==> src/rtl/btn_event_encoder.sv <==
// btn_event_encoder: debounces three raw buttons and queues one 2-bit code per accepted press.
// Ports: clock/reset (sync, active-high); btn[2:0] raw buttons; ack pops the head event;
//        valid/code present the oldest event; multi_err pulses on a debounced multi-button press;
//        overflow pulses when an event is dropped on a full buffer.
// Macro BTN_EVENT_ENCODER_FIFO_EN selects a 4-entry FIFO; otherwise a single holding register.
module btn_event_encoder #(
   parameter int DEBOUNCE_CYCLES = 4
) (
   input  logic       clock,
   input  logic       reset,
   input  logic [2:0] btn,
   input  logic       ack,
   output logic       valid,
   output logic [1:0] code,
   output logic       multi_err,
   output logic       overflow
);
   typedef enum logic [1:0] {IDLE, DEBOUNCE, EMIT, RELEASE} state_t;
   localparam logic [7:0] LAST = 8'(DEBOUNCE_CYCLES - 1);
   state_t state, state_n;
   logic [2:0] s1, sbtn, pat, pat_n;
   logic [7:0] cnt, cnt_n;
   logic merr_n, onehot, push, pop, full;
   logic [1:0] pcode;
   assign onehot = pat inside {3'b001, 3'b010, 3'b100};
   assign pcode = {pat[2], pat[1]};
   assign push = state == EMIT;
   assign pop = ack && valid;
   always_ff @(posedge clock) begin
      if (reset) begin
         s1 <= '0;
         sbtn <= '0;
         state <= IDLE;
         cnt <= '0;
         pat <= '0;
         multi_err <= 1'b0;
         overflow <= 1'b0;
      end else begin
         s1 <= btn;
         sbtn <= s1;
         state <= state_n;
         cnt <= cnt_n;
         pat <= pat_n;
         multi_err <= merr_n;
         overflow <= push && full && !pop;
      end
   end
   always_comb begin
      state_n = state;
      cnt_n = cnt;
      pat_n = pat;
      merr_n = 1'b0;
      case (state)
         IDLE:
            if (sbtn != 3'b000) begin
               pat_n = sbtn;
               cnt_n = '0;
               state_n = DEBOUNCE;
            end
         DEBOUNCE:
            if (sbtn != pat) state_n = IDLE;
            else if (cnt == LAST) begin
               state_n = onehot ? EMIT : RELEASE;
               merr_n = !onehot;
               cnt_n = '0;
            end else cnt_n = cnt + 8'd1;
         EMIT: begin
            state_n = RELEASE;
            cnt_n = '0;
         end
         default:
            if (sbtn != 3'b000) cnt_n = '0;
            else if (cnt == LAST) begin
               state_n = IDLE;
               cnt_n = '0;
            end else cnt_n = cnt + 8'd1;
      endcase
   end
`ifdef BTN_EVENT_ENCODER_FIFO_EN
   logic [1:0] mem [4];
   logic [1:0] wp, rp;
   logic [2:0] count;
   logic wr;
   assign full = count == 3'd4;
   assign valid = count != 3'd0;
   // a pop frees the head slot in the same edge, so a push into a full FIFO still lands
   assign wr = push && (!full || pop);
   assign code = valid ? mem[rp] : 2'b00;
   always_ff @(posedge clock) if (wr) mem[wp] <= pcode;
   always_ff @(posedge clock) begin
      if (reset) begin
         wp <= '0;
         rp <= '0;
         count <= '0;
      end else begin
         if (wr) wp <= wp + 2'd1;
         if (pop) rp <= rp + 2'd1;
         count <= count + {2'b00, wr} - {2'b00, pop};
      end
   end
`else
   logic held;
   logic [1:0] hcode;
   assign full = held;
   assign valid = held;
   assign code = held ? hcode : 2'b00;
   always_ff @(posedge clock) begin
      if (reset) begin
         held <= 1'b0;
         hcode <= 2'b00;
      end else if (push && (!held || pop)) begin
         held <= 1'b1;
         hcode <= pcode;
      end else if (pop) held <= 1'b0;
   end
`endif
endmodule
==> config.mk <==
export PLATFORM = asap7
export DESIGN_NAME = btn_event_encoder
export DESIGN_NICKNAME = d
export VERILOG_FILES = /design/src/rtl/btn_event_encoder.sv
export SDC_FILE = /design/constraint.sdc
export NUM_CORES = 1
export LEC_CHECK = 0
export BUFFER_PORTS_ARGS = -buffer_cell BUFx2_ASAP7_75t_R
export CAP_MARGIN = 20
export CORE_ASPECT_RATIO = 0.9
export CORE_MARGIN = 1.5
export CORE_UTILIZATION = 58
export CORNER = BC
export DETAILED_ROUTE_END_ITERATION = 8
export GPL_ROUTABILITY_DRIVEN = 0
export PLACE_DENSITY = 0.9
export SLEW_MARGIN = 5
export SYNTH_ARGS = -nofsm -noshare
export SYNTH_HDL_FRONTEND = slang
export SYNTH_SLANG_ARGS = --single-unit
==> constraint.sdc <==
# times in ps, capacitances in fF
create_clock -name clock -period 250 [get_ports clock]
set_clock_uncertainty 20 [all_clocks]
set_input_delay 37.5 -clock clock [delete_from_list [all_inputs] [get_ports clock]]
set_output_delay 37.5 -clock clock [all_outputs]
set_load 2 [all_outputs]
# After elaboration in Yosys (flattened, before gate mapping)
# Index checks and enable logic that the tools add are counted.
[totals] register_bits=24 ram_bits=0 latch_bits=0 in_bits=6 word_cells=55 romBits=0 n_memories=0
[op_classes] addsub=1 n_mul=0 shifts=0 muxes=15 eq_ne=11 magnitude_cmp=0 reduce_logical=17 div=0 bitwise_logic=2
[op_table] op="8-bit two-way mux" n=4
[op_table] op="8-bit one-hot mux with 3 select lines" n=1
[op_table] op="2-bit two-way mux" n=6
[op_table] op="8-bit by 1-bit adder with 8-bit output, second input constant" n=1
[op_table] op="8-bit by 2-bit == test with 1-bit output, second input constant" n=1
[op_table] op="2-bit one-hot mux with 3 select lines" n=1
[op_table] op="3-bit nonzero test" n=2
[op_table] op="1-bit logical AND" n=4
[op_table] op="2-bit inequality test, second input constant" n=2
[op_table] op="4-bit by 2-bit inequality test with 1-bit output, second input constant" n=1
[op_table] op="2-bit AND reduction" n=2
[op_table] op="4-bit AND reduction" n=1
[op_table] op="4-bit nonzero test" n=1
[op_table] op="4-bit OR reduction" n=1
[op_table] op="3-bit by 1-bit == test with 1-bit output, second input constant" n=1
[op_table] op="3-bit by 2-bit == test with 1-bit output, second input constant" n=1
[op_table] op="3-bit == test, second input constant" n=1
[op_table] op="1-bit zero test" n=3
[op_table] op="1-bit two-way mux" n=3
[op_table] op="3-bit inequality test" n=1
[op_table] op="3-bit inequality test, second input constant" n=1
[op_table] op="2-bit by 1-bit == test with 1-bit output, second input constant" n=1
[op_table] op="2-bit == test, second input constant" n=1
[op_table] op="2-bit zero test" n=1
[op_table] op="other kinds (3)" n=4

# Depth between registers and ports, before layout
# Gate-level depths: netlist of run 1.
[depth] word_depth=6 depth_mapped=6 mapped_depth_nobuf=5

# Worst setup path after synthesis of run 1
# No wires, ideal clock.
[synth_path] path_type="reg-to-reg" from="register pat[2]" to="register cnt[7]" required_ps=214.8 path_stages_with_launch=6 n_path_buf=0 arrival_time_ps=183.3 period_less_slack_ps=218.5 setup_ps=15.2 path_slack_ps=31.5 cell_sequence="DFFHQNx1 -> XOR2x2 -> OA211x2 -> OR5x1 -> OAI21x1 -> AND3x2"
[synth_via] elab_chain_len=3
[synth_lines] element="start, declared" line="21" rtl="logic [2:0] s1, sbtn, pat, pat_n;"
[synth_lines] element="start signal, assigned" line="43" rtl="pat <= pat_n;"
[synth_lines] element="3-bit inequality test" line="61" rtl="if (sbtn != pat) state_n = IDLE;"
[synth_lines] element="2-bit inequality test (no source line)"
[synth_lines] element="2-bit AND reduction (no source line)"
[synth_lines] element="end signal, assigned" line="42" rtl="cnt <= cnt_n;"
[synth_lines] element="end, declared" line="22" rtl="logic [7:0] cnt, cnt_n;"
# Every way passes these cells.
# A chain may end at the register's enable or synchronous reset.

# Final worst setup path of run 1
[layout_path] from="register sbtn[0]" to="register cnt[7]"
[layout_via] elab_chain_len=3
[layout_lines] element="start, declared" line="21"
[layout_lines] element="start signal, assigned" line="32" rtl="sbtn <= '0;"
[layout_lines] element="start signal, assigned" line="40" rtl="sbtn <= s1;"
[layout_lines] element="3-bit nonzero test or 3-bit inequality test (tied branches)" line="55, 72, 61"
[layout_lines] element="8-bit two-way mux or 2-bit inequality test (tied branches)"
[layout_lines] element="8-bit one-hot mux with 3 select lines or 2-bit AND reduction (tied branches)"
# Several ways; a longest one is shown, not always the timed one.

==> results_dict.tcl, run 1 <==
set metrics [dict create \
    grtUsagem3_pct 9.43 \
    grt_pass1_wl_um 433 \
    finalInstanceArea_um2 19.1 \
    hp-start "btn[0]" \
    drcViolationCount 0 \
    fin_crit_sh_pct 90.3 \
    grtUsagem4_pct 1.66 \
    worst_pin_slew_ps 56.6 \
    critPathArrivalTime_ps 234 \
    tns_ps 0 \
    max-slew-margin-rel_pct 82.3 \
    ys_ff_latch 24 \
    initial_utilization_pct 61.4 \
    core-area_um2 27.3 \
    min_period_ps 226 \
    yosysUniqueCellTypes 31 \
    netlist_instances 123 \
    crit_path_start "sbtn[0]$_SDFF_PP0_" \
    syn2layout_area_growth_pct 13.7 \
    synth_warnings 1 \
    required_ps 259 \
    top_usage_layer "M2" \
    ant_nets 0 \
    combinationalPowerShare_pct 18.8 \
    slew_viol_final 0 \
    hold_path_class "in -> reg" \
    die_h_um 8.10 \
    final_cell_mix "DFFHQNx1 (24), BUFx2 (18), INVx1 (10), NOR2x1 (10), NAND2x1 (10)" \
    m2_usage_pct 9.85 \
    wl_per_cell_um 1.45 \
    antenna_cells 0 \
    fin_util_pct 69.8 \
    end_kind "flop" \
    hpwl_um 192 \
    switchingPower_uw 76.6 \
    hold_viol_final 0 \
    syn_area_per_cell_um2 0.136 \
    p_clk_share_pct 24.7 \
    grt_pass1_vias 1030 \
    vias_per_cell 6.20 \
    rsz0062_at_grt "no" \
    cts_buffers 3 \
    cellLeakagePower_uw 0.0117 \
    final_common_cell "DFFHQNx1" \
    power_density_nw_per_um2 14800 \
    swShare_pct 27.2 \
    worstReg2RegStart "sbtn[0]$_SDFF_PP0_" \
    cts_tree "built" \
    core.rowCount 18 \
    synth_nets 129 \
    drtIter0Drc 36 \
    maxCapViolCount 0 \
    ios 11 \
    die_w_um 8.67 \
    cts-root-buf "BUFx2" \
    grt.overflow.total 0 \
    ys_seq_area_share_pct 41.7 \
    numClockSinks 24 \
    clkSlewWorstSetupHoldPaths_ps 29 \
    htreeDepth 1 \
    clock.fmax_mhz 4430 \
    fill_cells 144 \
    synth.cell_area_um2 16.8 \
    path_class "reg -> reg" \
    finalSetupViolCount 0 \
    dieArea_um2 70.2 \
    status "completed" \
    worstSkewPairLatency_ps 36 \
    p_int_uw 205 \
    grt_max_degree 14 \
    ctsResizeCount 0 \
    grtUsageTotal_pct 4.67 \
    finalNetCount 147 \
    peakVddDrop_v 0.00806 \
    startpoint_type "flop" \
    wl_um 255 \
    drive_gt1_share_pct 35.7 \
    vias 1091 \
    clockBufferDepth 2 \
    crit_fanout 6 \
    drtPass1Iterations 2 \
    io_buffers 10 \
    place_area_um2 18.4 \
    power_frac_seq_pct 56.5 \
]
layer usage:
| metal | share of wire [%] | wire, µm |
|---|---|---|
| M6 | 0 | 0 |
| M4 | 6.7 | 17 |
| M2 | 42 | 108 |
| M5 | 2.4 | 6 |
| M7 | 0 | 0 |
| M3 | 48 | 122 |
stage by stage:
stage / worst slack (ps) / cells / hold WS, ps / power (µW)
2_1_floorplan: 31.5 / 123 / 12.7 / 211
3_3_place_gp: 30.4 / 167 / 13.4 / 215
3_5_place_dp: 25.1 / 167 / 13.9 / 216
4_1_cts: 25.6 / 176 / 0.981 / 283
5_1_grt: 19.6 / 176 / 0.112 / 290
6_report: 24.3 / 176 / 1.98 / 281
power groups by stage:
stage                     clock, µW  combinational [µW]  sequential (µW)
final                          69.5                53.0              159
after global routing           75.0                55.1              160
after CTS                      70.9                52.9              159
after detailed placement          0                51.2              165
after global placement            0                50.4              164
after floorplan                   0                46.9              164
path summary, 6_finish.rpt:
check                   endpoint  slack (ps)  cells past startpoint
max          cnt[7]$_SDFFE_PP0P_          24                      5
min             s1[0]$_SDFF_PP0_           2                      3
max reg2reg  cnt[7]$_SDFFE_PP0P_          24                      5
min reg2reg   sbtn[0]$_SDFF_PP0_          13                      1
flip-flops by register name (all words and copies together) (netlist names):
register,cells
sbtn,3
overflow,1
valid,1
hcode,2
pat,3
s1,3
state,2
multi_err,1
cnt,8
kinds of logic (layout without fill, tap and decap cells):
logic type	Yosys count	in the layout	synth area share, %
and+or+nand+nor	59	59	33.8
DFF	24	24	41.7
buffers and inverters	15	32	5.30
AOI/OAI and AO/OA	20	20	14.3
xor gates and xnor gates	5	5	4.78
synthesized netlist by cell type, drive strengths merged:
cell | number | area share [%]
DFFHQN | 24 | 42
INV | 11 | 3.1
NAND2 | 10 | 5.2
NOR2 | 10 | 5.2
AND2 | 9 | 4.7
AND3 | 8 | 4.3
OR3 | 6 | 3.5
OA211 | 5 | 3.5
AND4 | 4 | 2.4
AO21 | 4 | 2.1
BUF | 4 | 2.2
OR4 | 4 | 2.6
AOI21 | 3 | 2.1
OAI21 | 3 | 2.1
OAI22 | 3 | 2.6
XOR2 | 3 | 2.9
AND5 | 2 | 1.4
OR2 | 2 | 1.2
OR5 | 2 | 1.4
XNOR2 | 2 | 1.9
AO31 | 1 | 1.4
NAND3 | 1 | 0.96
NOR3 | 1 | 0.96
OA21 | 1 | 0.61
what timing repair did:
item                      in CTS  in global routing
hold endpoints to repair       8                  0
setup buffers                  0                  0
hold buffers                   5                  0
final cells by class:
cell class                      instances  area, µm²  share of cell area, %
Multi-Input combinational cell         84       8.88                   46.6
Sequential cell                        24       7.00                   36.7
Timing Repair Buffer                   17       1.27                   6.66
Tap cell                               36       1.05                   5.51
Inverter                               11      0.525                   2.75
Clock buffer                            4      0.335                   1.76
worst max-delay path: stages (launching register included):
cell and delay, ps:
DFFHQNx1 56, XOR2x2 29, OA211x2 30, OR5x1 47
OAI21x1 13, AND3x2 22
Power figures use the tool's default switching activity.
==> run 2: changes to the inputs <==
- PLACE_DENSITY: 0.9 -> 0.77
==> results_dict.tcl, run 2 (synthesized netlist as in run 1, its figures left out) <==
set metrics [dict create \
    hold_path_class "in -> reg" \
    clock.fmax_mhz 4510 \
    antenna_cells 0 \
    core.rowCount 18 \
    drtPass1Iterations 3 \
    clkSlewWorstSetupHoldPaths_ps 28 \
    setup_ws_ps 28.3 \
    hold_viol_final 0 \
    grt_max_degree 13 \
    path_class "reg -> reg" \
    path_buf_inv 0 \
    initial_utilization_pct 61.4 \
    multi_input_area_um2 8.88 \
    final_cell_mix "DFFHQNx1 (24), BUFx2 (18), INVx1 (10), NOR2x1 (10), NAND2x1 (10)" \
    die_w_um 8.67 \
    holdPathEnd "s1[0]$_SDFF_PP0_" \
    dp_slack_ps 28.3 \
    vias 1073 \
    cts_tree "built" \
    drcViolationCount 0 \
    slew_viol_final 0 \
    crit_fanout 6 \
    wl_per_cell_um 1.38 \
    io_buffers 10 \
    crit_path_start "sbtn[0]$_SDFF_PP0_" \
    power_density_nw_per_um2 14200 \
    clockBufferDepth 2 \
    rr_endpoint "cnt[7]$_SDFFE_PP0P_" \
    final_common_cell "DFFHQNx1" \
    numClockSinks 24 \
    grtUsageTotal_pct 4.49 \
    regMostFlops "cnt" \
    slowest_stage "DFFHQNx1" \
    tns_ps 0 \
    ios 11 \
    die_h_um 8.10 \
    status "completed" \
    seq_area_um2 7.00 \
    max-slew-margin-rel_pct 82.5 \
    vias_per_cell 6.13 \
    largest_register_ffs 8 \
    grt_pass1_wl_um 432 \
    maxCapViolCount 0 \
    r2r_slack_ps 28 \
    hpwl_um 183 \
    min_period_ps 222 \
    worst_pin_slew_ps 55.9 \
    cts_buffers 3 \
    end_kind "flop" \
    worstPathCellList "XOR2x2, OA211x2, OR5x1, OAI21x1, AND3x2" \
    grt.overflow.total 0 \
    critPathArrivalTime_ps 230 \
    hold_depth 3 \
    htreeDepth 1 \
    hp-start "btn[0]" \
    finalSetupViolCount 0 \
    ant_nets 0 \
    worstSkewPairLatency_ps 36 \
    peakVddDrop_v 0.00584 \
    wl_um 241 \
    required_ps 258 \
    syn2layout_area_growth_pct 13.0 \
    crit_family "simple AND/OR/NAND/NOR gates" \
    fin_crit_sh_pct 88.7 \
    cts_setup_buffers 0 \
    worstReg2RegStart "sbtn[0]$_SDFF_PP0_" \
    drive_gt1_share_pct 35.3 \
    cellLeakagePower_uw 0.0116 \
    rsz0062_at_grt "no" \
    ctsResizeCount 0 \
    grt_pass1_vias 1008 \
    startpoint_type "flop" \
    drtIter0Drc 17 \
    worst_path_largest_cell_delay_ps 56 \
    finalNetCount 147 \
    timing.hold.ws_ps 1.98 \
    worst_r2r_path_depth 5 \
    cts-root-buf "BUFx2" \
    fill_cells 149 \
    core-area_um2 27.3 \
    dieArea_um2 70.2 \
]
[run 2: changes by cell type in the layout (fill, tap and decap cells not counted)]
cell    change
BUFx4f      -1
[run 2: routing by layer]
layer	track usage (%)	wire (µm)
M3	7.65	104
M5	1.40	3
M7	0	0
M6	0	0
M2	11.5	110
M4	1.54	22
[run 2: stage by stage]
step	area [µm²]	std cells	power (µW)	util, %
global placement	18.4	167	215	67.3
global route	18.9	175	276	69.4
CTS	18.9	175	271	69.4
floorplan	16.8	123	211	-
detailed placement	18.4	167	215	67.3
finish	18.9	175	269	69.4
[run 2: worst reg2reg max path, delay by kind of cell (launching register included)]
kind	cells	stage delay [ps]
AND/OR/NAND/NOR	2	68
XOR/XNOR	1	29
AO/OA/AOI/OAI	2	42
flip-flops	1	56
[run 2: how the worst max path moves through the flow]
stage	end	slack (ps)	depth (start not counted)
global placement	cnt[7]$_SDFFE_PP0P_	30	5
detailed placement	cnt[7]$_SDFFE_PP0P_	28	5
CTS	cnt[7]$_SDFFE_PP0P_	29	5
floorplan	cnt[7]$_SDFFE_PP0P_	31	5
finish	cnt[7]$_SDFFE_PP0P_	28	5
global route	cnt[7]$_SDFFE_PP0P_	23	5
[run 2: repair_timing]
item | CTS | global route
endpoints found under the setup margin | 0 | 0
hold buffers | 5 | 0
hold endpoints to repair | 8 | 0
[run 2: area by class of cell]
class / count / share of cell area (%)
sequential: 24 / 37.0
multi-input combinational: 84 / 46.9
timing repair buffer: 17 / 6.70
clock buffer: 3 / 1.15
tap: 36 / 5.54
inverter: 11 / 2.77
[run 2: where the power goes]
group          internal (µW)  leakage (µW)  total (µW)  switching, µW
combinational           28.0       0.00758        52.7           24.7
clock                   16.5      0.000130        57.7           41.2
sequential               151       0.00392         159           8.28
total                    195        0.0116         269           74.1
==> run 3: changes to the inputs <==
- RECOVER_POWER: unset -> 50
==> results_dict.tcl, run 3 (synthesized netlist as in run 1, its figures left out) <==
set metrics [dict create \
    status "completed" \
    crit_fanout 6 \
    numClockSinks 24 \
    finalInstanceArea_um2 18.9 \
    worst_pin_slew_ps 55.9 \
    core-area_um2 27.3 \
    p_int_uw 195 \
    place_area_um2 18.4 \
    dieArea_um2 70.2 \
    cts_setup_buffers 0 \
    rsz0062_at_grt "no" \
    peakVddDrop_v 0.00584 \
    regMostFlops "cnt" \
    drive_gt1_share_pct 35.3 \
    cellLeakagePower_uw 0.0116 \
    p_clk_share_pct 21.4 \
    cts_tree "built" \
    ant_nets 0 \
    slew_viol_final 0 \
    cts_hold_buf 5 \
    htreeDepth 1 \
    power_frac_seq_pct 59.0 \
    finalSetupViolCount 0 \
    grt.overflow.total 0 \
    drcViolationCount 0 \
    drtPass1Iterations 3 \
    ctsResizeCount 0 \
    switchingPower_uw 74.1 \
    grtUsageTotal_pct 4.49 \
    clock.fmax_mhz 4510 \
    swShare_pct 27.5 \
    maxCapViolCount 0 \
    core.rowCount 18 \
    path_class "reg -> reg" \
    end_kind "flop" \
    syn2layout_area_growth_pct 12.9 \
    io_buffers 10 \
    hold_path_class "in -> reg" \
    ios 11 \
    m4WireLength_um 22 \
    vias_per_cell 6.14 \
    hold_viol_final 0 \
    final_cell_mix "DFFHQNx1 (24), BUFx2 (19), INVx1 (10), NOR2x1 (10), NAND2x1 (10)" \
    wl_per_cell_um 1.38 \
    routed-wl-m3_um 104 \
    tns_ps 0 \
    grt_pass1_vias 1008 \
    max-slew-margin-rel_pct 82.5 \
    final_common_cell "DFFHQNx1" \
    grt_pass1_wl_um 432 \
    antenna_cells 0 \
    wl_um 241 \
    grt_max_degree 13 \
    die_h_um 8.10 \
    die_w_um 8.67 \
    timing.hold.ws_ps 1.98 \
    vias 1074 \
    finalNetCount 147 \
    clkSlewWorstSetupHoldPaths_ps 28 \
    startpoint_type "flop" \
    worstSkewPairLatency_ps 36 \
    wl_m2_um 110 \
    power_density_nw_per_um2 14200 \
    required_ps 258 \
    hpwl_um 183 \
    combinationalPowerShare_pct 19.5 \
    initial_utilization_pct 61.4 \
    clockBufferDepth 2 \
    fin_crit_sh_pct 88.7 \
    cts_buffers 3 \
    critPathArrivalTime_ps 230 \
    largest_register_ffs 8 \
    drtIter0Drc 17 \
    cts-root-buf "BUFx2" \
    min_period_ps 222 \
]
## run 3: final timing paths
path              depth (start not counted)                  end                from  slack, ps
setup reg to reg                          5  cnt[7]$_SDFFE_PP0P_  sbtn[0]$_SDFF_PP0_         28
hold reg to reg                           1   sbtn[2]$_SDFF_PP0_    s1[2]$_SDFF_PP0_         13
setup / recovery                          5  cnt[7]$_SDFFE_PP0P_  sbtn[0]$_SDFF_PP0_         28
hold / removal                            3     s1[0]$_SDFF_PP0_              btn[0]          2
## run 3: metal layers
metal | track usage [%] | share of wire [%]
M7 | 0 | 0
M6 | 0 | 0
M5 | 1.40 | 1.2
M4 | 1.54 | 9.1
M3 | 7.65 | 43
M2 | 11.5 | 46
## run 3: cell type report
type / instances / area [µm²]
tap: 36 / 1.05
fill: 149 / 8.37
multi-input combinational: 84 / 8.88
inverter: 11 / 0.525
clock buffer: 3 / 0.219
timing repair buffer: 17 / 1.25
sequential: 24 / 7.00
## run 3: metrics by stage
| stage | utilization (%) | setup slack (ps) | cells | total power, µW |
|---|---|---|---|---|
| after global placement | 67.3 | 30.0 | 167 | 215 |
| after global routing | 69.3 | 22.8 | 175 | 276 |
| after CTS | 69.4 | 29.3 | 175 | 271 |
| after detailed placement | 67.3 | 28.3 | 167 | 215 |
| after floorplan | - | 31.5 | 123 | 211 |
| final | 69.3 | 28.3 | 175 | 269 |
## run 3: critical path, cell delays in order, from the launching register on
cell      delay (ps)
DFFHQNx1          56
XOR2x2            29
OA211x2           30
OR5x1             46
OAI21x1           12
AND3x2            21
## run 3: power by group through the flow
stage                     Sequential, µW  Combinational, µW  Clock, µW
after floorplan                      164               46.9          0
after global placement               165               50.6          0
after detailed placement             165               50.7          0
after CTS                            159               52.5       59.1
after global routing                 160               54.9       61.9
final                                159               52.7       57.7
